Note: the PDK is modified. The flow below ran on ASAP7 with modified .lib files, in which the cells' delays, pin capacitances and power were randomly rescaled. The results are therefore not those of the original ASAP7. The other PDK files (.lef, .gds, wire RC) are unchanged.

File: src/rtl/imem_dmem_arbiter.sv
// Unified-memory arbiter between instruction fetch and data access.
// Data has priority; fetch is forced through after MAX_WAIT data grants.
module imem_dmem_arbiter #(
    parameter int LATENCY  = 4,
    parameter int MAX_WAIT = 3
) (
    input  logic        clk,
    input  logic        rst,
    input  logic        if_req,
    input  logic [15:0] if_addr,
    input  logic        flush,
    output logic        if_grant,
    output logic        if_done,
    output logic [15:0] if_data,
    output logic        if_err,
    input  logic        dm_req,
    input  logic        dm_wr,
    input  logic [15:0] dm_addr,
    input  logic [15:0] dm_wdata,
    output logic        dm_grant,
    output logic        dm_done,
    output logic [15:0] dm_rdata,
    output logic        dm_err,
    output logic        mem_en,
    output logic        mem_wr,
    output logic [15:0] mem_addr,
    output logic [15:0] mem_wdata,
    input  logic [15:0] mem_rdata,
    input  logic        mem_err,
    output logic        busy
);
    localparam int WW = $clog2(MAX_WAIT + 1);
    localparam logic [WW-1:0] WMAX = WW'(MAX_WAIT);

    typedef enum logic [1:0] {
        IDLE = 2'd0,
        BUSY = 2'd1,
        DONE = 2'd2
    } state_t;

    state_t        state;
    logic          own_if;
    logic          wr_q;
    logic          cancel;
    logic [15:0]   addr_q;
    logic [15:0]   wdata_q;
    logic [15:0]   rdata_q;
    logic          err_q;
    logic [3:0]    cnt;
    logic [WW-1:0] wait_cnt;
    logic [15:0]   if_data_q;
    logic          if_err_q;
    logic [15:0]   dm_data_q;
    logic          dm_err_q;

    logic idle;
    logic pick_if;
    logic pick_dm;
    logic win;

    // Grants are decided combinationally so the grant shares the mem_en cycle.
    assign idle    = (state == IDLE) && rst;
    assign pick_if = idle && if_req && !flush && (!dm_req || wait_cnt == WMAX);
    assign pick_dm = idle && dm_req && !pick_if;
    assign win     = pick_if || pick_dm;

    assign if_grant  = pick_if;
    assign dm_grant  = pick_dm;
    assign mem_en    = win;
    assign mem_addr  = win ? (pick_if ? if_addr : dm_addr) : addr_q;
    assign mem_wr    = win ? (pick_dm && dm_wr) : wr_q;
    assign mem_wdata = win ? (pick_dm ? dm_wdata : 16'h0) : wdata_q;
    assign busy      = (state != IDLE);

    // A flush arriving in the done cycle still suppresses the fetch result.
    assign if_done  = (state == DONE) && own_if && !cancel && !flush;
    assign dm_done  = (state == DONE) && !own_if;
    assign if_data  = if_done ? rdata_q : if_data_q;
    assign if_err   = if_done ? err_q : if_err_q;
    assign dm_rdata = dm_done ? rdata_q : dm_data_q;
    assign dm_err   = dm_done ? err_q : dm_err_q;

    always_ff @(posedge clk) begin
        if (!rst) begin
            state     <= IDLE;
            own_if    <= 1'b0;
            wr_q      <= 1'b0;
            cancel    <= 1'b0;
            addr_q    <= 16'h0;
            wdata_q   <= 16'h0;
            rdata_q   <= 16'h0;
            err_q     <= 1'b0;
            cnt       <= 4'h0;
            wait_cnt  <= '0;
            if_data_q <= 16'h0;
            if_err_q  <= 1'b0;
            dm_data_q <= 16'h0;
            dm_err_q  <= 1'b0;
        end else begin
            unique case (state)
                IDLE: begin
                    if (pick_if)
                        wait_cnt <= '0;
                    else if (pick_dm && if_req) begin
                        if (wait_cnt != WMAX)
                            wait_cnt <= wait_cnt + WW'(1);
                    end else if (!if_req)
                        wait_cnt <= '0;
                    if (win) begin
                        own_if  <= pick_if;
                        addr_q  <= mem_addr;
                        wr_q    <= mem_wr;
                        wdata_q <= mem_wdata;
                        cancel  <= 1'b0;
                        if (LATENCY == 1) begin
                            rdata_q <= mem_wr ? 16'h0 : mem_rdata;
                            err_q   <= mem_err;
                            state   <= DONE;
                        end else begin
                            cnt   <= 4'(LATENCY - 1);
                            state <= BUSY;
                        end
                    end
                end
                BUSY: begin
                    if (own_if && flush)
                        cancel <= 1'b1;
                    cnt <= cnt - 4'h1;
                    if (cnt == 4'h1) begin
                        rdata_q <= mem_wr ? 16'h0 : mem_rdata;
                        err_q   <= mem_err;
                        state   <= DONE;
                    end
                end
                DONE: begin
                    if (if_done) begin
                        if_data_q <= rdata_q;
                        if_err_q  <= err_q;
                    end
                    if (dm_done) begin
                        dm_data_q <= rdata_q;
                        dm_err_q  <= err_q;
                    end
                    state <= IDLE;
                end
                default: state <= IDLE;
            endcase
        end
    end
endmodule

File: config.mk
export PLATFORM = asap7
export DESIGN_NAME = imem_dmem_arbiter
export DESIGN_NICKNAME = d
export VERILOG_FILES = /design/src/rtl/imem_dmem_arbiter.sv
export SDC_FILE = /design/constraint.sdc
export NUM_CORES = 1
export LEC_CHECK = 0
export BUFFER_PORTS_ARGS = -buffer_cell BUFx3_ASAP7_75t_R
export CORE_MARGIN = 1
export CORE_UTILIZATION = 50
export CORNER = TC
export DETAILED_ROUTE_END_ITERATION = 16
export GPL_TIMING_DRIVEN = 0
export PLACE_DENSITY = 0.78
export SLEW_MARGIN = 30
export SYNTH_ARGS = -nofsm -noshare
export SYNTH_HDL_FRONTEND = slang
export SYNTH_SLANG_ARGS = --single-unit
export TC_NLDM_LIB_FILES = /design/modified/asap7sc7p5t_AO_RVT_TT_nldm_211120.lib /design/modified/asap7sc7p5t_INVBUF_RVT_TT_nldm_220122.lib /design/modified/asap7sc7p5t_OA_RVT_TT_nldm_211120.lib /design/modified/asap7sc7p5t_SIMPLE_RVT_TT_nldm_211120.lib /design/modified/asap7sc7p5t_SEQ_RVT_TT_nldm_220123.lib
File: constraint.sdc
# times in ps, capacitances in fF
create_clock -name clk -period 815 [get_ports clk]
set_clock_uncertainty 10 [all_clocks]
set_input_delay 0 -clock clk [delete_from_list [all_inputs] [get_ports clk]]
set_output_delay 0 -clock clk [all_outputs]
set_load 0.5 [all_outputs]
File: asap7_excerpts/config.mk
# Excerpt of asap7/config.mk
# The design's config.mk overrides what is set with ?=.
export DONT_USE_CELLS          = *x1p*_ASAP7* *xp*_ASAP7*
export DONT_USE_CELLS          += SDF* ICG*
export MIN_ROUTING_LAYER       ?= M2
export MIN_CLK_ROUTING_LAYER   ?= M4
export MAX_ROUTING_LAYER       ?= M7
File: asap7_excerpts/tech.lef
# Excerpt of asap7/lef/asap7_tech_1x_201209.lef
LAYER M1
  TYPE ROUTING ;
  DIRECTION VERTICAL ;
  PITCH 0.036 ;
  WIDTH 0.018 ;
END M1
LAYER M2
  TYPE ROUTING ;
  DIRECTION HORIZONTAL ;
  WIDTH 0.018 ;
  PITCH 0.045 0.036 ;
END M2
LAYER M3
  TYPE ROUTING ;
  DIRECTION VERTICAL ;
  PITCH 0.036 ;
  WIDTH 0.018 ;
END M3
LAYER M4
  TYPE ROUTING ;
  DIRECTION HORIZONTAL ;
  PITCH 0.048 ;
  WIDTH 0.024 ;
END M4
LAYER M5
  TYPE ROUTING ;
  DIRECTION VERTICAL ;
  PITCH 0.048 ;
  WIDTH 0.024 ;
END M5
LAYER M6
  TYPE ROUTING ;
  DIRECTION HORIZONTAL ;
  PITCH 0.064 ;
  WIDTH 0.032 ;
END M6
LAYER M7
  TYPE ROUTING ;
  DIRECTION VERTICAL ;
  PITCH 0.064 ;
  WIDTH 0.032 ;
  TYPE ROUTING ;
  DIRECTION VERTICAL ;
END M7
# Excerpt of asap7/lef/asap7sc7p5t_28_R_1x_220121a.lef
SITE asap7sc7p5t
  CLASS CORE ;
  SIZE 0.054 BY 0.270 ;
END asap7sc7p5t
File: asap7_excerpts/setRC.tcl
# Excerpt of asap7/setRC.tcl
# Resistance in kohm and capacitance in fF, per um of wire. Final timing uses extracted values instead.
set_layer_rc -layer M2 -resistance 4.62311E-02 -capacitance 1.84542E-01
set_layer_rc -layer M3 -resistance 3.63251E-02 -capacitance 1.53955E-01
set_layer_rc -layer M4 -resistance 2.03083E-02 -capacitance 1.89434E-01
set_layer_rc -layer M5 -resistance 1.93005E-02 -capacitance 1.71593E-01
set_layer_rc -layer M6 -resistance 1.18619E-02 -capacitance 1.76146E-01
set_layer_rc -layer M7 -resistance 1.25311E-02 -capacitance 1.47030E-01
set_wire_rc -signal -resistance 3.23151E-02 -capacitance 1.73323E-01
set_wire_rc -clock -resistance 5.13971E-02 -capacitance 1.44549E-01
File: asap7_excerpts/modified/cells.lib
/* modified .lib (not the original values) */
/* An excerpt, not the whole library; the values are the modified ones that the flow read. Cells:
   for some kinds of gate, the type with the most instances after synthesis of the first run. It
   also covers part of the worst setup path after layout of the first run. Some of that path's arcs
   have their delay table, with only the index points near the path's slews and loads. Of an arc's
   conditions, only those that set its delay on the path are kept. Further tables are examples, with
   their first few index points only. Units and nominal conditions, the same in each file, are given
   once. Everything else is left out. */
/* /design/modified/asap7sc7p5t_AO_RVT_TT_nldm_211120.lib (modified) */
library (asap7sc7p5t_AO_RVT_TT_nldm_211120) {
  delay_model : table_lookup;
  capacitive_load_unit (1,ff);
  leakage_power_unit : "1pW";
  time_unit : "1ps";
  voltage_unit : "1V";
  nom_voltage : 0.7;
  lu_table_template (delay_template_7x7_x1) {
    variable_1 : input_net_transition;
    variable_2 : total_output_net_capacitance;
  }
  cell (AO32x1_ASAP7_75t_R) {
    area : 0.11664;
    leakage_power () {
      value : 85.6426;
    }
    pin (Y) {
      direction : output;
      function : "(A1 * A2 * A3) + (B1 * B2)";
      timing () {
        related_pin : "A1";
        timing_sense : positive_unate;
        timing_type : combinational;
        cell_rise (delay_template_7x7_x1) {
          index_1 ("5, 10, 20");
          index_2 ("0.72, 1.44, 2.88");
          values ( \
            "19.8903, 23.1891, 28.969", \
            "21.0527, 24.3998, 30.1775", \
            "23.8104, 27.1486, 32.926" \
          );
        }
      }
    }
    pin (A1) {
      direction : input;
      capacitance : 0.482303;
      rise_capacitance : 0.478571;
      fall_capacitance : 0.482303;
    }
    pin (A2) {
      direction : input;
      capacitance : 0.400197;
      rise_capacitance : 0.400197;
      fall_capacitance : 0.396655;
    }
    pin (A3) {
      direction : input;
      capacitance : 0.446714;
      rise_capacitance : 0.446714;
      fall_capacitance : 0.442609;
    }
    pin (B1) {
      direction : input;
      capacitance : 0.425329;
      rise_capacitance : 0.425329;
      fall_capacitance : 0.425316;
    }
    pin (B2) {
      direction : input;
      capacitance : 0.385088;
      rise_capacitance : 0.385088;
      fall_capacitance : 0.379655;
    }
  }
}
/* /design/modified/asap7sc7p5t_INVBUF_RVT_TT_nldm_220122.lib (modified) */
library (asap7sc7p5t_INVBUF_RVT_TT_nldm_211120) {
  lu_table_template (delay_template_7x7_x1) {
    variable_1 : input_net_transition;
    variable_2 : total_output_net_capacitance;
  }
  cell (BUFx2_ASAP7_75t_R) {
    area : 0.0729;
    leakage_power () {
      value : 83.2199;
    }
    pin (Y) {
      direction : output;
      function : "A";
    }
    pin (A) {
      direction : input;
      capacitance : 0.694563;
      rise_capacitance : 0.694563;
      fall_capacitance : 0.694499;
    }
  }
  cell (BUFx6f_ASAP7_75t_R) {
    area : 0.1458;
    pin (Y) {
      direction : output;
      function : "A";
      timing () {
        related_pin : "A";
        timing_sense : positive_unate;
        timing_type : combinational;
        cell_fall (delay_template_7x7_x1) {
          index_1 ("20, 40");
          index_2 ("11.52, 23.04, 46.08");
          values ( \
            "32.696, 40.7426, 56.1094", \
            "40.2012, 48.3138, 63.6602" \
          );
        }
      }
    }
    pin (A) {
      direction : input;
      capacitance : 1.56373;
      rise_capacitance : 1.5622;
      fall_capacitance : 1.56373;
    }
  }
  cell (INVx1_ASAP7_75t_R) {
    area : 0.04374;
    leakage_power () {
      value : 29.1605;
    }
    pin (Y) {
      direction : output;
      function : "!A";
    }
    pin (A) {
      direction : input;
      capacitance : 0.725316;
      rise_capacitance : 0.725316;
      fall_capacitance : 0.724987;
    }
  }
  cell (INVx3_ASAP7_75t_R) {
    area : 0.0729;
    pin (Y) {
      direction : output;
      function : "!A";
      timing () {
        related_pin : "A";
        timing_sense : negative_unate;
        timing_type : combinational;
        cell_fall (delay_template_7x7_x1) {
          index_1 ("40, 80, 160");
          index_2 ("2.88, 5.76");
          values ( \
            "19.6048, 26.9866", \
            "25.8185, 36.0867", \
            "33.6527, 47.8343" \
          );
        }
      }
    }
    pin (A) {
      direction : input;
      capacitance : 2.06723;
      rise_capacitance : 2.06592;
      fall_capacitance : 2.06723;
    }
  }
}
/* /design/modified/asap7sc7p5t_OA_RVT_TT_nldm_211120.lib (modified) */
library (asap7sc7p5t_OA_RVT_TT_nldm_211120) {
  lu_table_template (delay_template_7x7_x1) {
    variable_1 : input_net_transition;
    variable_2 : total_output_net_capacitance;
  }
  power_lut_template (power_template_7x7_x1) {
    variable_1 : input_transition_time;
    variable_2 : total_output_net_capacitance;
  }
  cell (OA21x2_ASAP7_75t_R) {
    area : 0.10206;
    leakage_power () {
      value : 92.4674;
    }
    pin (Y) {
      direction : output;
      function : "(A1 * B) + (A2 * B)";
      timing () {
        related_pin : "B";
        timing_sense : positive_unate;
        timing_type : combinational;
        when : "(A1 * !A2)";
        cell_rise (delay_template_7x7_x1) {
          index_1 ("20, 40");
          index_2 ("1.44, 2.88");
          values ( \
            "41.3811, 47.4001", \
            "48.0441, 54.1362" \
          );
        }
      }
      internal_power () {
        related_pin : "B";
        when : "(!A1 * A2)";
        rise_power (power_template_7x7_x1) {
          index_1 ("5, 10");
          index_2 ("1.44, 2.88, 5.76");
          values ( \
            "0.212824, 0.223108, 0.233543", \
            "0.208287, 0.218261, 0.228962" \
          );
        }
      }
    }
    pin (A1) {
      direction : input;
      capacitance : 0.532497;
      rise_capacitance : 0.525259;
      fall_capacitance : 0.532497;
    }
    pin (A2) {
      direction : input;
      capacitance : 0.561495;
      rise_capacitance : 0.560567;
      fall_capacitance : 0.561495;
    }
    pin (B) {
      direction : input;
      capacitance : 0.549748;
      rise_capacitance : 0.549748;
      fall_capacitance : 0.542507;
    }
  }
}
/* /design/modified/asap7sc7p5t_SIMPLE_RVT_TT_nldm_211120.lib (modified) */
library (asap7sc7p5t_SIMPLE_RVT_TT_nldm_211120) {
  lu_table_template (delay_template_7x7_x1) {
    variable_1 : input_net_transition;
    variable_2 : total_output_net_capacitance;
  }
  power_lut_template (power_template_7x7_x1) {
    variable_1 : input_transition_time;
    variable_2 : total_output_net_capacitance;
  }
  cell (AND2x2_ASAP7_75t_R) {
    area : 0.08748;
    leakage_power () {
      value : 128.816;
    }
    pin (Y) {
      direction : output;
      function : "(A * B)";
      timing () {
        related_pin : "A";
        timing_sense : positive_unate;
        timing_type : combinational;
        cell_rise (delay_template_7x7_x1) {
          index_1 ("5, 10");
          index_2 ("1.44, 2.88");
          values ( \
            "28.6475, 33.9301", \
            "30.4333, 35.6999" \
          );
        }
      }
      internal_power () {
        related_pin : "B";
        rise_power (power_template_7x7_x1) {
          index_1 ("5, 10");
          index_2 ("1.44, 2.88");
          values ( \
            "0.246887, 0.258064", \
            "0.242118, 0.253173" \
          );
        }
      }
    }
    pin (A) {
      direction : input;
      capacitance : 0.502659;
      rise_capacitance : 0.502659;
      fall_capacitance : 0.488907;
    }
    pin (B) {
      direction : input;
      capacitance : 0.547375;
      rise_capacitance : 0.547066;
      fall_capacitance : 0.547375;
    }
  }
  cell (NAND2x1_ASAP7_75t_R) {
    area : 0.08748;
    leakage_power () {
      value : 83.9367;
    }
    pin (Y) {
      direction : output;
      function : "(!A) + (!B)";
      timing () {
        related_pin : "B";
        timing_sense : negative_unate;
        timing_type : combinational;
        cell_rise (delay_template_7x7_x1) {
          index_1 ("10, 20");
          index_2 ("0.72, 1.44, 2.88");
          values ( \
            "14.8365, 19.2262, 27.8018", \
            "19.4303, 24.4987, 33.0712" \
          );
        }
      }
    }
    pin (A) {
      direction : input;
      capacitance : 1.12881;
      rise_capacitance : 1.12881;
      fall_capacitance : 1.08753;
    }
    pin (B) {
      direction : input;
      capacitance : 1.12898;
      rise_capacitance : 1.12728;
      fall_capacitance : 1.12898;
    }
  }
  cell (NOR2x1_ASAP7_75t_R) {
    area : 0.08748;
    leakage_power () {
      value : 58.2646;
    }
    pin (Y) {
      direction : output;
      function : "(!A * !B)";
      timing () {
        related_pin : "A";
        timing_sense : negative_unate;
        timing_type : combinational;
        cell_rise (delay_template_7x7_x1) {
          index_1 ("5, 10, 20");
          index_2 ("0.72, 1.44");
          values ( \
            "10.6356, 13.8507", \
            "12.3586, 15.5991", \
            "15.0944, 18.7002" \
          );
        }
      }
    }
    pin (A) {
      direction : input;
      capacitance : 1.19162;
      rise_capacitance : 1.14685;
      fall_capacitance : 1.19162;
    }
    pin (B) {
      direction : input;
      capacitance : 1.21044;
      rise_capacitance : 1.21044;
      fall_capacitance : 1.2075;
    }
  }
  cell (OR3x1_ASAP7_75t_R) {
    area : 0.08748;
    leakage_power () {
      value : 47.4175;
    }
    pin (Y) {
      direction : output;
      function : "(A) + (B) + (C)";
    }
    pin (A) {
      direction : input;
      capacitance : 0.538273;
      rise_capacitance : 0.538273;
      fall_capacitance : 0.536365;
    }
    pin (B) {
      direction : input;
      capacitance : 0.503286;
      rise_capacitance : 0.492986;
      fall_capacitance : 0.503286;
    }
    pin (C) {
      direction : input;
      capacitance : 0.503547;
      rise_capacitance : 0.492285;
      fall_capacitance : 0.503547;
    }
  }
  cell (OR5x1_ASAP7_75t_R) {
    area : 0.11664;
    pin (Y) {
      direction : output;
      function : "(A) + (B) + (C) + (D) + (E)";
      timing () {
        related_pin : "D";
        timing_sense : positive_unate;
        timing_type : combinational;
        cell_fall (delay_template_7x7_x1) {
          index_1 ("40, 80");
          index_2 ("1.44, 2.88");
          values ( \
            "82.7839, 93.525", \
            "91.0366, 102.027" \
          );
        }
      }
    }
    pin (A) {
      direction : input;
      capacitance : 0.470162;
      rise_capacitance : 0.470162;
      fall_capacitance : 0.46892;
    }
    pin (B) {
      direction : input;
      capacitance : 0.427397;
      rise_capacitance : 0.416922;
      fall_capacitance : 0.427397;
    }
    pin (C) {
      direction : input;
      capacitance : 0.425885;
      rise_capacitance : 0.41511;
      fall_capacitance : 0.425885;
    }
    pin (D) {
      direction : input;
      capacitance : 0.426459;
      rise_capacitance : 0.415907;
      fall_capacitance : 0.426459;
    }
    pin (E) {
      direction : input;
      capacitance : 0.460409;
      rise_capacitance : 0.449093;
      fall_capacitance : 0.460409;
    }
  }
}
/* /design/modified/asap7sc7p5t_SEQ_RVT_TT_nldm_220123.lib (modified) */
library (asap7sc7p5t_SEQ_RVT_TT_nldm_220123) {
  lu_table_template (delay_template_7x7) {
    variable_1 : input_net_transition;
    variable_2 : total_output_net_capacitance;
  }
  power_lut_template (passive_power_template_7x1) {
    variable_1 : input_transition_time;
  }
  cell (DFFHQNx1_ASAP7_75t_R) {
    area : 0.2916;
    leakage_power () {
      value : 107.976;
    }
    pin (QN) {
      direction : output;
      function : "IQN";
      timing () {
        related_pin : "CLK";
        timing_sense : non_unate;
        timing_type : rising_edge;
        cell_rise (delay_template_7x7) {
          index_1 ("10, 20, 40");
          index_2 ("2.88, 5.76, 11.52, 23.04");
          values ( \
            "83.5418, 101.638, 133.781, 195.862", \
            "87.9738, 106.071, 138.214, 200.301", \
            "95.3296, 113.421, 145.583, 207.648" \
          );
        }
      }
    }
    pin (CLK) {
      direction : input;
      capacitance : 0.436757;
      rise_capacitance : 0.43651;
      fall_capacitance : 0.436757;
      internal_power () {
        when : "(!D * !QN)";
        fall_power (passive_power_template_7x1) {
          index_1 ("5, 10");
          values ( \
            "0.780418, 0.775751" \
          );
        }
      }
    }
    pin (D) {
      direction : input;
      capacitance : 0.514116;
      rise_capacitance : 0.514116;
      fall_capacitance : 0.51125;
    }
    ff (IQN,IQNN) {
      clocked_on : "CLK";
      next_state : "!D";
    }
  }
}
Results with the modified .lib:
# Cells and area after synthesis of the first run, for the excerpt's cell types
[synth_cells_by_type]
columns = ["cell_type", "count", "area_um2"]
rows = [
  ["DFFHQNx1", 94, 27.410],
  ["AND2x2", 58, 5.074],
  ["INVx1", 49, 2.143],
  ["BUFx2", 47, 3.426],
  ["NAND2x1", 37, 3.237],
  ["OA21x2", 34, 3.470],
  ["AO32x1", 18, 2.100],
  ["OR3x1", 3, 0.262],
  ["NOR2x1", 2, 0.175],
  ["INVx3", 2, 0.146],
  ["BUFx6f", 1, 0.146],
  ["OR5x1", 1, 0.117],
  ["types not in the excerpt (20)", 118, 14.886],
  ["total", 464, 62.592],
]

# Slew, load and delay along the final worst setup path of the first run
# Loads are pin plus wire capacitance. Wire resistance can move a delay away from a plain table lookup.
[layout_launch]
path_kind = "flip-flop to output port"
launch_clk_at_ps = 81.4
[layout_arcs]
columns = ["cell_type", "arc", "edge_in_out", "input_wire_delay_ps", "input_transition_ps", "output_load_fF", "cell_delay_ps", "out_arrival_ps"]
rows = [
  ["DFFHQNx1", "CLK to QN", "rise to rise", 0.0, 30.3, 7.01, 116.6, 198.0],
  ["INVx3", "A to Y", "rise to fall", 0.4, 99.9, 4.29, 33.1, 231.4],
  ["OR5x1", "D to Y", "fall to fall", 0.3, 41.3, 1.62, 84.3, 316.0],
  ["BUFx6f", "A to Y", "fall to fall", 0.1, 35.9, 12.68, 38.6, 354.8],
  ["BUFx12f", "A to Y", "fall to fall", 1.8, 25.7, 13.24, 30.5, 387.1],
  ["NAND2x1", "B to Y", "fall to rise", 1.5, 18.2, 0.83, 19.3, 408.0],
  ["OA21x2", "B to Y", "rise to rise", 0.1, 27.6, 2.45, 48.0, 456.1],
  ["BUFx3", "A to Y", "rise to rise", 0.3, 27.8, 0.71, 25.5, 481.9],
]
[layout_capture]
arrival_ps = 482.0
required_time_ps = 805.0
slack_ps = 323.0

Results with the modified .lib:
==> impl_metrics.csv, run 1 <==
group,metric,value,unit
status,outcome,"finished clean",
final_layout,instances_no_fill,880,
die,io_pins,144,
final_layout,area_delta_synth_final,46.7,%
setup_path,r2r-start,"cnt[0]$_SDFFE_PN0P_",
sta,tns,0,ps
final_layout,drive_above_1_share,0.635,
logic_synthesis,syn-cell-area,62.6,um^2
pwr,pwr-share-clk,0.190,
placement,pre_cts_ws,385,ps
logic_synthesis,postSynthCellCount,464,
die,die_x,13.2,um
placement,gp_congestion,0.532,
clocking,cts_root_buf,"BUFx4",
sta,fin_crit_sh,0.604,
placement,io_buffer_count,143,
clocking,cts_sinks,94,
logic_synthesis,synth_ff_type,"DFFHQNx1",
global_routing,grt_pass1_vias,5341,
logic_synthesis,netlist_top_cells_count,"DFFHQNx1, AND2x2, INVx1, BUFx2, NAND2x1",
sta,clock.fmax,2030,MHz
clocking,cts_tree,"done",
logic_synthesis,synth.distinct_cells,32,
sta,min_period,492,ps
logic_synthesis,yosys.area.top_type,"DFFHQNx1",
flow_run,drv_cap,0,
route,drt-initial-drc-count,144,
route,via_per_inst,6.34,
pwr,p_sw,0.0917,mW
pwr,combPwrFrac,0.285,
die,die_h,13.2,um
logic_synthesis,syn_nets,535,
placement,hpwl,1.06,mm
final_layout,seqCellArea,27.4,um^2
clocking,cts_buffer_depth,2,
pwr,power_leakage,60.4,nW
clocking,numCtsBuffers,9,
clocking,cts_resized,0,
sta,setup_viol,0,
setup_path,cp_max_fo,10,
route,wl_m3,788,um
die,rows,41,
die,start_util,0.508,
global_routing,grt_usage,0.110,
logic_synthesis,synth.most_common_cell,"DFFHQNx1",
logic_synthesis,async_flop_share,0,
placement,dp.cells,689,
clocking,insertion_delay,81,ps
route,drt_pass1_iterations,3,
route,drt-wirelength-per-cell,1.83,um
logic_synthesis,synth_top_area_share,0.438,
route,routed_wl,1.61,mm
final_layout,final_core_util,0.746,
global_routing,grt_pass1_wl,2.47,mm
min_path,min_from,"mem_rdata[8]",
sta,grt_setup_unrepaired,"false",
setup_path,critPathKind,"reg2out",
setup_path,startpoint,"state[0]$_SDFFE_PN0P_",
pwr,peakVddDrop,0.00294,V
setup_path,startpoint_type,"flip-flop",
logic_synthesis,synth.area.top_cells,"DFFHQNx1, AND2x2, OA21x2, BUFx2, NAND2x1",
final_layout,fin_nets,865,
pwr,internal_power,0.309,mW
min_path,min_path_type,"in2reg",
route,remaining_drc_errors,0,
pwr,power,0.401,mW
logic_synthesis,synth_warnings,1,
sta,finalWorstSetupSlack,323,ps
sta,worst_pin_slew,111,ps
route,drtAntennaViolNets,0,
sta,slew_headroom,0.653,
route,wl_m2,567,um
pwr,p_seq_frac,0.526,
setup_path,required,805,ps
logic_synthesis,yosysSeqAreaShare,0.438,
sta,hold_viol_final,0,
global_routing,overflow,0,
die,fp.coreArea,123,um^2
clocking,clk_pin_slew,30,ps
pwr,powerDensity,4360,mW/mm^2
final_layout,multi_input_area,28.4,um^2
clocking,htreeDepth,3,
route,wl_m4,154,um
logic_synthesis,ys_ff_latch,94,
global_routing,grt_max_degree,14,
setup_path,endpoint_kind,"output port",
route,via_count,5577,
die,die_area,174,um^2
logic_synthesis,postSynthAreaPerCell,0.135,um^2
sta,slew_violations,0,
final_layout,fill_cells,579,
setup_path,cp.arrival,482,ps
final_layout,num_antenna_cells,0,
pwr,swShare,0.229,
==> flip-flops by register name (all words and copies together) (netlist names), 2 cells and up <==
name       cells
rdata_q       16
addr_q        16
wait_cnt       2
dm_data_q     16
if_data_q     16
cnt            4
state          2
wdata_q       16
==> power by group through the flow <==
stage / Sequential [mW] / Clock [mW] / Combinational (mW)
global route: 0.211 / 0.0814 / 0.118
floorplan: 0.218 / 0 / 0.0564
detailed placement: 0.219 / 0 / 0.0897
global placement: 0.219 / 0 / 0.0889
finish: 0.211 / 0.0759 / 0.114
CTS: 0.211 / 0.0767 / 0.108
==> worst max-delay path, cell delays in order (launching register included) <==
cell and delay, ps:
DFFHQNx1 117, INVx3 33, OR5x1 84, BUFx6f 39
BUFx12f 31, NAND2x1 19, OA21x2 48, BUFx3 25
==> stage by stage <==
stage,hold WS (ps),cell area (um^2)
floorplan,-2.15,62.6
global placement,23.0,77.5
detailed placement,22.8,77.5
CTS,-37.0,89.6
global route,0.460,91.8
finish,5.24,91.8
==> placed cells by master (no fill, tap or decap), drive strengths merged <==
master / Yosys / routed
AOI22: 17 / 17
AOI21: 3 / 3
AOI221: 1 / 1
AO221: 1 / 1
OR5: 1 / 1
OA211: 4 / 4
OR3: 3 / 3
OA21: 34 / 34
AND4: 1 / 1
NOR2: 3 / 3
OAI22: 16 / 16
AOI211: 1 / 1
INV: 52 / 52
OR2: 2 / 2
AND2: 71 / 71
NAND2: 39 / 39
AO33: 1 / 1
AO31: 1 / 1
AND3: 24 / 24
DFFHQN: 94 / 94
AO22: 16 / 16
BUF: 54 / 388
AO21: 7 / 7
AO32: 18 / 18
==> final cells by class <==
class	instances	area share
multi-input cells	264	0.309
flip-flops and latches	94	0.299
repair buffers	319	0.276
plain buffers	54	0.0484
well taps	82	0.0260
inverters	52	0.0256
clock buffers	15	0.0162
==> layer usage <==
| metal | share of wire | global-route usage | vias up |
|---|---|---|---|
| M5 | 0.062 | 0.0487 | 0 |
| M6 | 0 | 0 | 0 |
| M2 | 0.35 | 0.231 | 2889 |
| M3 | 0.49 | 0.226 | 383 |
| M1 | - | - | 2198 |
| M4 | 0.096 | 0.0305 | 107 |
| M7 | 0 | 0 | - |
==> repair_timing <==
action                                  CTS  global route
setup buffers                             0             0
endpoints found under the setup margin    0             0
hold buffers                            145            31
endpoints found under the hold margin    54            12
==> path summary, 6_finish.rpt <==
check,depth (start not counted),slack (ps),end
setup reg to reg,7,377,rdata_q[5]$_SDFFE_PN0P_
hold reg to reg,2,81,dm_err_q$_SDFFE_PN0P_
setup / recovery,7,323,if_data[12]
hold / removal,6,5,rdata_q[8]$_SDFFE_PN0P_
==> logic make-up (layout without fill, tap and decap cells) <==
| family | Yosys count | count (layout) | synth area share |
|---|---|---|---|
| simple gates | 144 | 144 | 0.217 |
| compound gates | 120 | 120 | 0.237 |
| buf+inv | 106 | 440 | 0.109 |
| flops | 94 | 94 | 0.438 |
No activity file was read; power rests on OpenSTA's default activity.
==> inputs of run 2 (changes only) <==
Settings changed: ABC_AREA set to 1, CORE_UTILIZATION 50 to 49.
Clock period 815 ps to 450 ps, I/O delays scaled along.
Results with the modified .lib:
==> run 2 against run 1 <==
Net effect: the flow now finishes with violations (setup timing); sequential cell count is the same; clock-buffer cell count decreased by 3; wire length is 21% higher; largest cell class is now multi-input gates.
==> impl_metrics.csv, run 2 <==
group,metric,value,unit
global_routing,grt_pass1_wl,2.63,mm
die,die_area,198,um^2
route,drt-wirelength-per-cell,1.92,um
route,drt-initial-drc-count,84,
clocking,cts_root_buf,"BUFx4",
placement,dp.cells,745,
final_layout,drive_above_1_share,0.596,
min_path,min_from,"mem_rdata[2]",
setup_path,path_cells,"NAND2x2, NOR3x1, AOI21x1, INVx4, BUFx6f, OR2x6, NAND2x2, BUFx3",
clocking,clk_pin_slew,34,ps
logic_synthesis,postSynthAreaPerCell,0.139,um^2
clocking,htreeDepth,3,
logic_synthesis,postSynthCellCount,514,
final_layout,area_delta_synth_final,53.0,%
die,die_x,14.1,um
logic_synthesis,synth.distinct_cells,25,
route,via_per_inst,6.19,
setup_path,r2r_end,"rdata_q[11]$_SDFFE_PN0P_",
sta,tns,-552,ps
clocking,insertion_delay,85,ps
sta,setup_viol,45,
clocking,cts_buffer_depth,2,
logic_synthesis,yosysSeqAreaShare,0.384,
clocking,cts_sinks,94,
final_layout,seqCellArea,27.4,um^2
global_routing,overflow,0,
status,outcome,"complete, but fails checks",
die,io_pins,144,
logic_synthesis,yosys.area.top_type,"DFFHQNx1",
logic_synthesis,syn_nets,585,
setup_path,cp_max_fo,10,
setup_path,critPathKind,"reg2out",
clocking,numCtsBuffers,9,
final_layout,instances_no_fill,1018,
final_layout,fin_nets,996,
route,via_count,6302,
status,violations,"setup timing",
global_routing,grt_usage,0.104,
sta,fin_crit_sh,1.04,
route,drt_pass1_iterations,3,
min_path,min_path_type,"in2reg",
sta,grt_setup_unrepaired,"true",
logic_synthesis,syn-cell-area,71.4,um^2
route,routed_wl,1.95,mm
global_routing,grt_max_degree,17,
route,remaining_drc_errors,0,
setup_path,r2r_cells,9,
setup_path,startpoint,"state[1]$_SDFFE_PN0P_",
logic_synthesis,netlist_top_cells_count,"DFFHQNx1, AOI21x1, NOR2x1, INVx1, AO21x1",
setup_path,r2r-start,"state[1]$_SDFFE_PN0P_",
die,start_util,0.499,
final_layout,stdcell_area,109,um^2
logic_synthesis,synth_warnings,1,
die,fp.coreArea,143,um^2
setup_path,slowest_stage,"DFFHQNx2",
placement,io_buffer_count,143,
pwr,peakVddDrop,0.00248,V
setup_path,endpoint_kind,"output port",
sta,min_period,469,ps
logic_synthesis,synth.most_common_cell,"DFFHQNx1",
setup_path,startpoint_type,"flip-flop",
die,die_h,14.1,um
setup_path,cp.arrival,459,ps
setup_path,required,440,ps
logic_synthesis,ys_ff_latch,94,
final_layout,num_antenna_cells,0,
sta,worst_pin_slew,86.3,ps
global_routing,grt_pass1_vias,5653,
final_layout,final_cell_mix,"BUFx2, BUFx3, DFFHQNx1",
final_layout,multi_input_area,39.6,um^2
sta,slew_headroom,0.730,
final_layout,final_core_util,0.764,
placement,placed_area,86.5,um^2
pwr,power_leakage,74.7,nW
sta,slew_violations,0,
clocking,cts_tree,"done",
flow_run,drv_cap,0,
final_layout,fill_cells,555,
logic_synthesis,synth_ff_type,"DFFHQNx1",
logic_synthesis,synth.area.top_cells,"DFFHQNx1, AOI21x1, NOR2x1, OR2x6, NAND2x2",
pwr,power,0.752,mW
setup_path,crit_end,"mem_wdata[13]",
setup_path,cpPeakStageDelay,114,ps
logic_synthesis,synth_top_area_share,0.384,
setup_path,cpMostUsedCell,"NAND2x2",
sta,finalWorstSetupSlack,-19.4,ps
route,drtAntennaViolNets,0,
sta,clock.fmax,2130,MHz
sta,hold_viol_final,0,
placement,gp_congestion,0.566,
placement,hpwl,1.12,mm
final_layout,final_common_cell,"BUFx2",
die,rows,44,
pwr,powerDensity,6880,mW/mm^2
setup_path,r2r_setup_slack,32,ps
logic_synthesis,async_flop_share,0,
-- run 2: layout make-up --
class	instances	share of cell area
multi-input cells	333	0.363
repair buffers	400	0.291
flip-flops and latches	94	0.251
plain buffers	33	0.0336
well taps	88	0.0235
inverters	54	0.0227
clock buffers	12	0.0120
clock inverters	4	0.00320
-- run 2: cell families (layout without fill, tap and decap cells) --
family | Yosys count | count (layout) | share of synthesized area
DFF | 94 | 94 | 0.384
and+or+nand+nor | 177 | 177 | 0.279
buffers and inverters | 87 | 503 | 0.0757
AOI/OAI and AO/OA | 156 | 156 | 0.261
-- run 2: worst max-delay path: cells and delay by family, from the launching register on --
family	cells	cell delay, ps
and+or+nand+nor	4	135
buffers and inverters	3	90
DFF	1	114
AOI/OAI and AO/OA	1	30
-- run 2: worst min-delay path by stage --
stage / to / slack [ps] / cells after the start
floorplan: rdata_q[0]$_SDFFE_PN0P_ / -6 / 2
global placement: rdata_q[9]$_SDFFE_PN0P_ / 14 / 3
detailed placement: rdata_q[4]$_SDFFE_PN0P_ / 14 / 3
CTS: wdata_q[11]$_SDFFE_PN0P_ / -61 / 3
global route: rdata_q[2]$_SDFFE_PN0P_ / 0.9 / 7
finish: rdata_q[2]$_SDFFE_PN0P_ / 0.8 / 7
-- run 2: routing by layer --
metal | global-route usage | part of all wire | wire length (um) | up-vias
M1 | - | - | - | 2485
M2 | 0.223 | 0.34 | 656 | 3332
M3 | 0.212 | 0.53 | 1030 | 389
M4 | 0.0338 | 0.093 | 181 | 96
M5 | 0.0359 | 0.042 | 82 | 0
M6 | 0 | 0 | 0 | 0
M7 | 0 | 0 | 0 | -
-- run 2: power breakdown --
group	internal (mW)	total, mW	switching (mW)
combinational	0.124	0.221	0.0969
sequential	0.365	0.379	0.0137
clock	0.0642	0.151	0.0871
-- run 2: what timing repair did --
| action | in CTS | in global routing |
|---|---|---|
| resized for setup | 11 | 36 |
| pin swaps | 10 | 9 |
| endpoints found under the setup margin | 66 | 72 |
| setup buffers | 8 | 12 |
| cloned | 0 | 3 |
| hold buffers | 155 | 79 |
| hold endpoints to repair | 79 | 55 |
-- run 2: through the flow --
step | worst slack, ps | hold slack [ps]
floorplan | 68.1 | -5.77
global placement | 33.3 | 13.5
detailed placement | 29.2 | 14.1
CTS | -21.3 | -60.9
global route | -34.7 | 0.872
finish | -19.4 | 0.848
==> inputs of run 3 (changes only) <==
Settings changed: CORE_UTILIZATION 49 to 30, PLACE_DENSITY 0.78 to not set, SKIP_LAST_GASP set to 1.
Results with the modified .lib:
==> run 3 against run 2 <==
Net effect: the run still ends with setup timing unresolved; critical endpoint is now mem_wdata[12]; cell area grew 4.3%; die area grew 53%; final cell count grew 5.0%; clock-buffer cell count shrank 1; combinational power grew 6%.
==> impl_metrics.csv, run 3 (same netlist as run 2, synthesis figures left out) <==
group,metric,value,unit
setup_path,path_cells,"NAND2x2, NOR3x1, AOI21x1, INVx4, BUFx6f, BUFx6f, OR2x6, NAND2x2, BUFx3",
route,wl_m3,981,um
route,via_count,6257,
pwr,internal_power,0.579,mW
final_layout,multi_input_area,40.0,um^2
final_layout,final_cell_mix,"BUFx2, BUFx3, DFFHQNx1",
clocking,numCtsBuffers,9,
sta,grt_setup_unrepaired,"true",
sta,finalWorstSetupSlack,-32.9,ps
die,fp.coreArea,233,um^2
pwr,power_leakage,78.9,nW
clocking,cts_buffer_depth,2,
clocking,insertion_delay,85,ps
status,violations,"setup timing",
die,die_area,304,um^2
placement,placed_area,87.2,um^2
die,die_x,17.4,um
global_routing,overflow,0,
sta,slew_headroom,0.734,
pwr,power,0.787,mW
setup_path,critPathKind,"reg2out",
die,start_util,0.307,
sta,hold_viol_final,0,
sta,worst_pin_slew,85.1,ps
setup_path,cpPeakStageDelay,107,ps
global_routing,grt_pass1_wl,2.77,mm
setup_path,required,440,ps
setup_path,startpoint_type,"flip-flop",
final_layout,drive_above_1_share,0.614,
global_routing,grt_pass1_vias,5717,
setup_path,cp_max_fo,5,
route,via_per_inst,5.85,
final_layout,num_antenna_cells,0,
flow_run,drv_cap,0,
global_routing,grt_usage,0.0705,
final_layout,stdcell_area,114,um^2
final_layout,final_core_util,0.490,
die,die_h,17.4,um
pwr,peakVddDrop,0.00239,V
final_layout,fill_cells,1073,
final_layout,area_delta_synth_final,59.5,%
placement,io_buffer_count,143,
route,routed_wl,1.89,mm
sta,setup_viol,32,
route,drt-wirelength-per-cell,1.77,um
route,wl_m2,731,um
pwr,powerDensity,6910,mW/mm^2
sta,min_period,483,ps
setup_path,slowest_stage,"DFFHQNx2",
sta,fin_crit_sh,1.07,
global_routing,grt_max_degree,19,
setup_path,cp.arrival,473,ps
status,outcome,"complete, but fails checks",
final_layout,fin_nets,1023,
route,drt_pass1_iterations,3,
clocking,clk_pin_slew,36,ps
pwr,p_sw,0.208,mW
final_layout,seqCellArea,27.4,um^2
sta,slew_violations,0,
placement,gp_congestion,0.525,
pwr,swShare,0.265,
route,drt-initial-drc-count,83,
clocking,cts_tree,"done",
placement,hpwl,1.25,mm
pwr,pwr-share-clk,0.222,
sta,clock.fmax,2070,MHz
die,io_pins,144,
min_path,min_path_type,"in2reg",
route,wl_m4,124,um
route,drtAntennaViolNets,0,
clocking,cts_root_buf,"BUFx4",
clocking,cts_sinks,94,
pwr,combPwrFrac,0.297,
die,rows,56,
clocking,htreeDepth,3,
setup_path,endpoint_kind,"output port",
route,remaining_drc_errors,0,
final_layout,final_common_cell,"BUFx2",
pwr,p_seq_frac,0.481,
run 3: worst max-delay path, delay by kind of cell (launching register included):
kind	cells	cell delay, ps
AND/OR/NAND/NOR	4	139
AO/OA/AOI/OAI	1	34
buffers and inverters	4	103
flip-flops	1	107
run 3: final timing paths:
kind / from / slack (ps) / cells after the start / endpoint
hold / removal: mem_rdata[2] / 2 / 7 / rdata_q[2]$_SDFFE_PN0P_
setup / recovery: state[1]$_SDFFE_PN0P_ / -33 / 9 / mem_wdata[12]
setup reg to reg: state[1]$_SDFFE_PN0P_ / 11 / 11 / rdata_q[8]$_SDFFE_PN0P_
hold reg to reg: rdata_q[9]$_SDFFE_PN0P_ / 73 / 1 / if_data_q[9]$_SDFFE_PN0P_
run 3: timing repair:
action | in CTS | in global routing
resized for setup | 49 | 23
pin swaps | 19 | 14
setup buffers | 17 | 12
cloned | 4 | 2
hold buffers | 164 | 85
setup endpoints to repair | 66 | 70
endpoints found under the hold margin | 79 | 61
run 3: final cells by class:
| class | instances | area share |
|---|---|---|
| multi-input cells | 333 | 0.351 |
| flip-flops and latches | 94 | 0.241 |
| inverters | 54 | 0.0215 |
| well taps | 112 | 0.0287 |
| plain buffers | 33 | 0.0365 |
| repair inverters | 1 | 0.000640 |
| clock inverters | 5 | 0.00806 |
| repair buffers | 426 | 0.300 |
| clock buffers | 11 | 0.0129 |
run 3: per-layer routing:
| metal | track usage | share of wire | vias to the layer above |
|---|---|---|---|
| M1 | - | - | 2540 |
| M2 | 0.154 | 0.39 | 3382 |
| M3 | 0.147 | 0.52 | 267 |
| M4 | 0.0213 | 0.066 | 68 |
| M5 | 0.0205 | 0.028 | 0 |
| M6 | 0 | 0 | 0 |
| M7 | 0 | 0 | - |
run 3: per-stage QoR:
step	std cells	hold WS [ps]	setup slack, ps	setup TNS (ps)
after floorplan	514	-5.77	68.1	0
after global placement	769	13.8	36.7	0
after detailed placement	769	14.4	32.5	0
after CTS	970	-73.6	-26.5	-624
after global routing	1069	0.236	-47.6	-1280
final	1069	2.20	-32.9	-721
run 3: power by group through the flow:
stage               combinational [mW]  sequential [mW]  clock (mW)
floorplan                        0.114            0.393           0
CTS                              0.213            0.379       0.177
global route                     0.243            0.380       0.184
detailed placement               0.163            0.395           0
finish                           0.234            0.379       0.175
global placement                 0.161            0.395           0
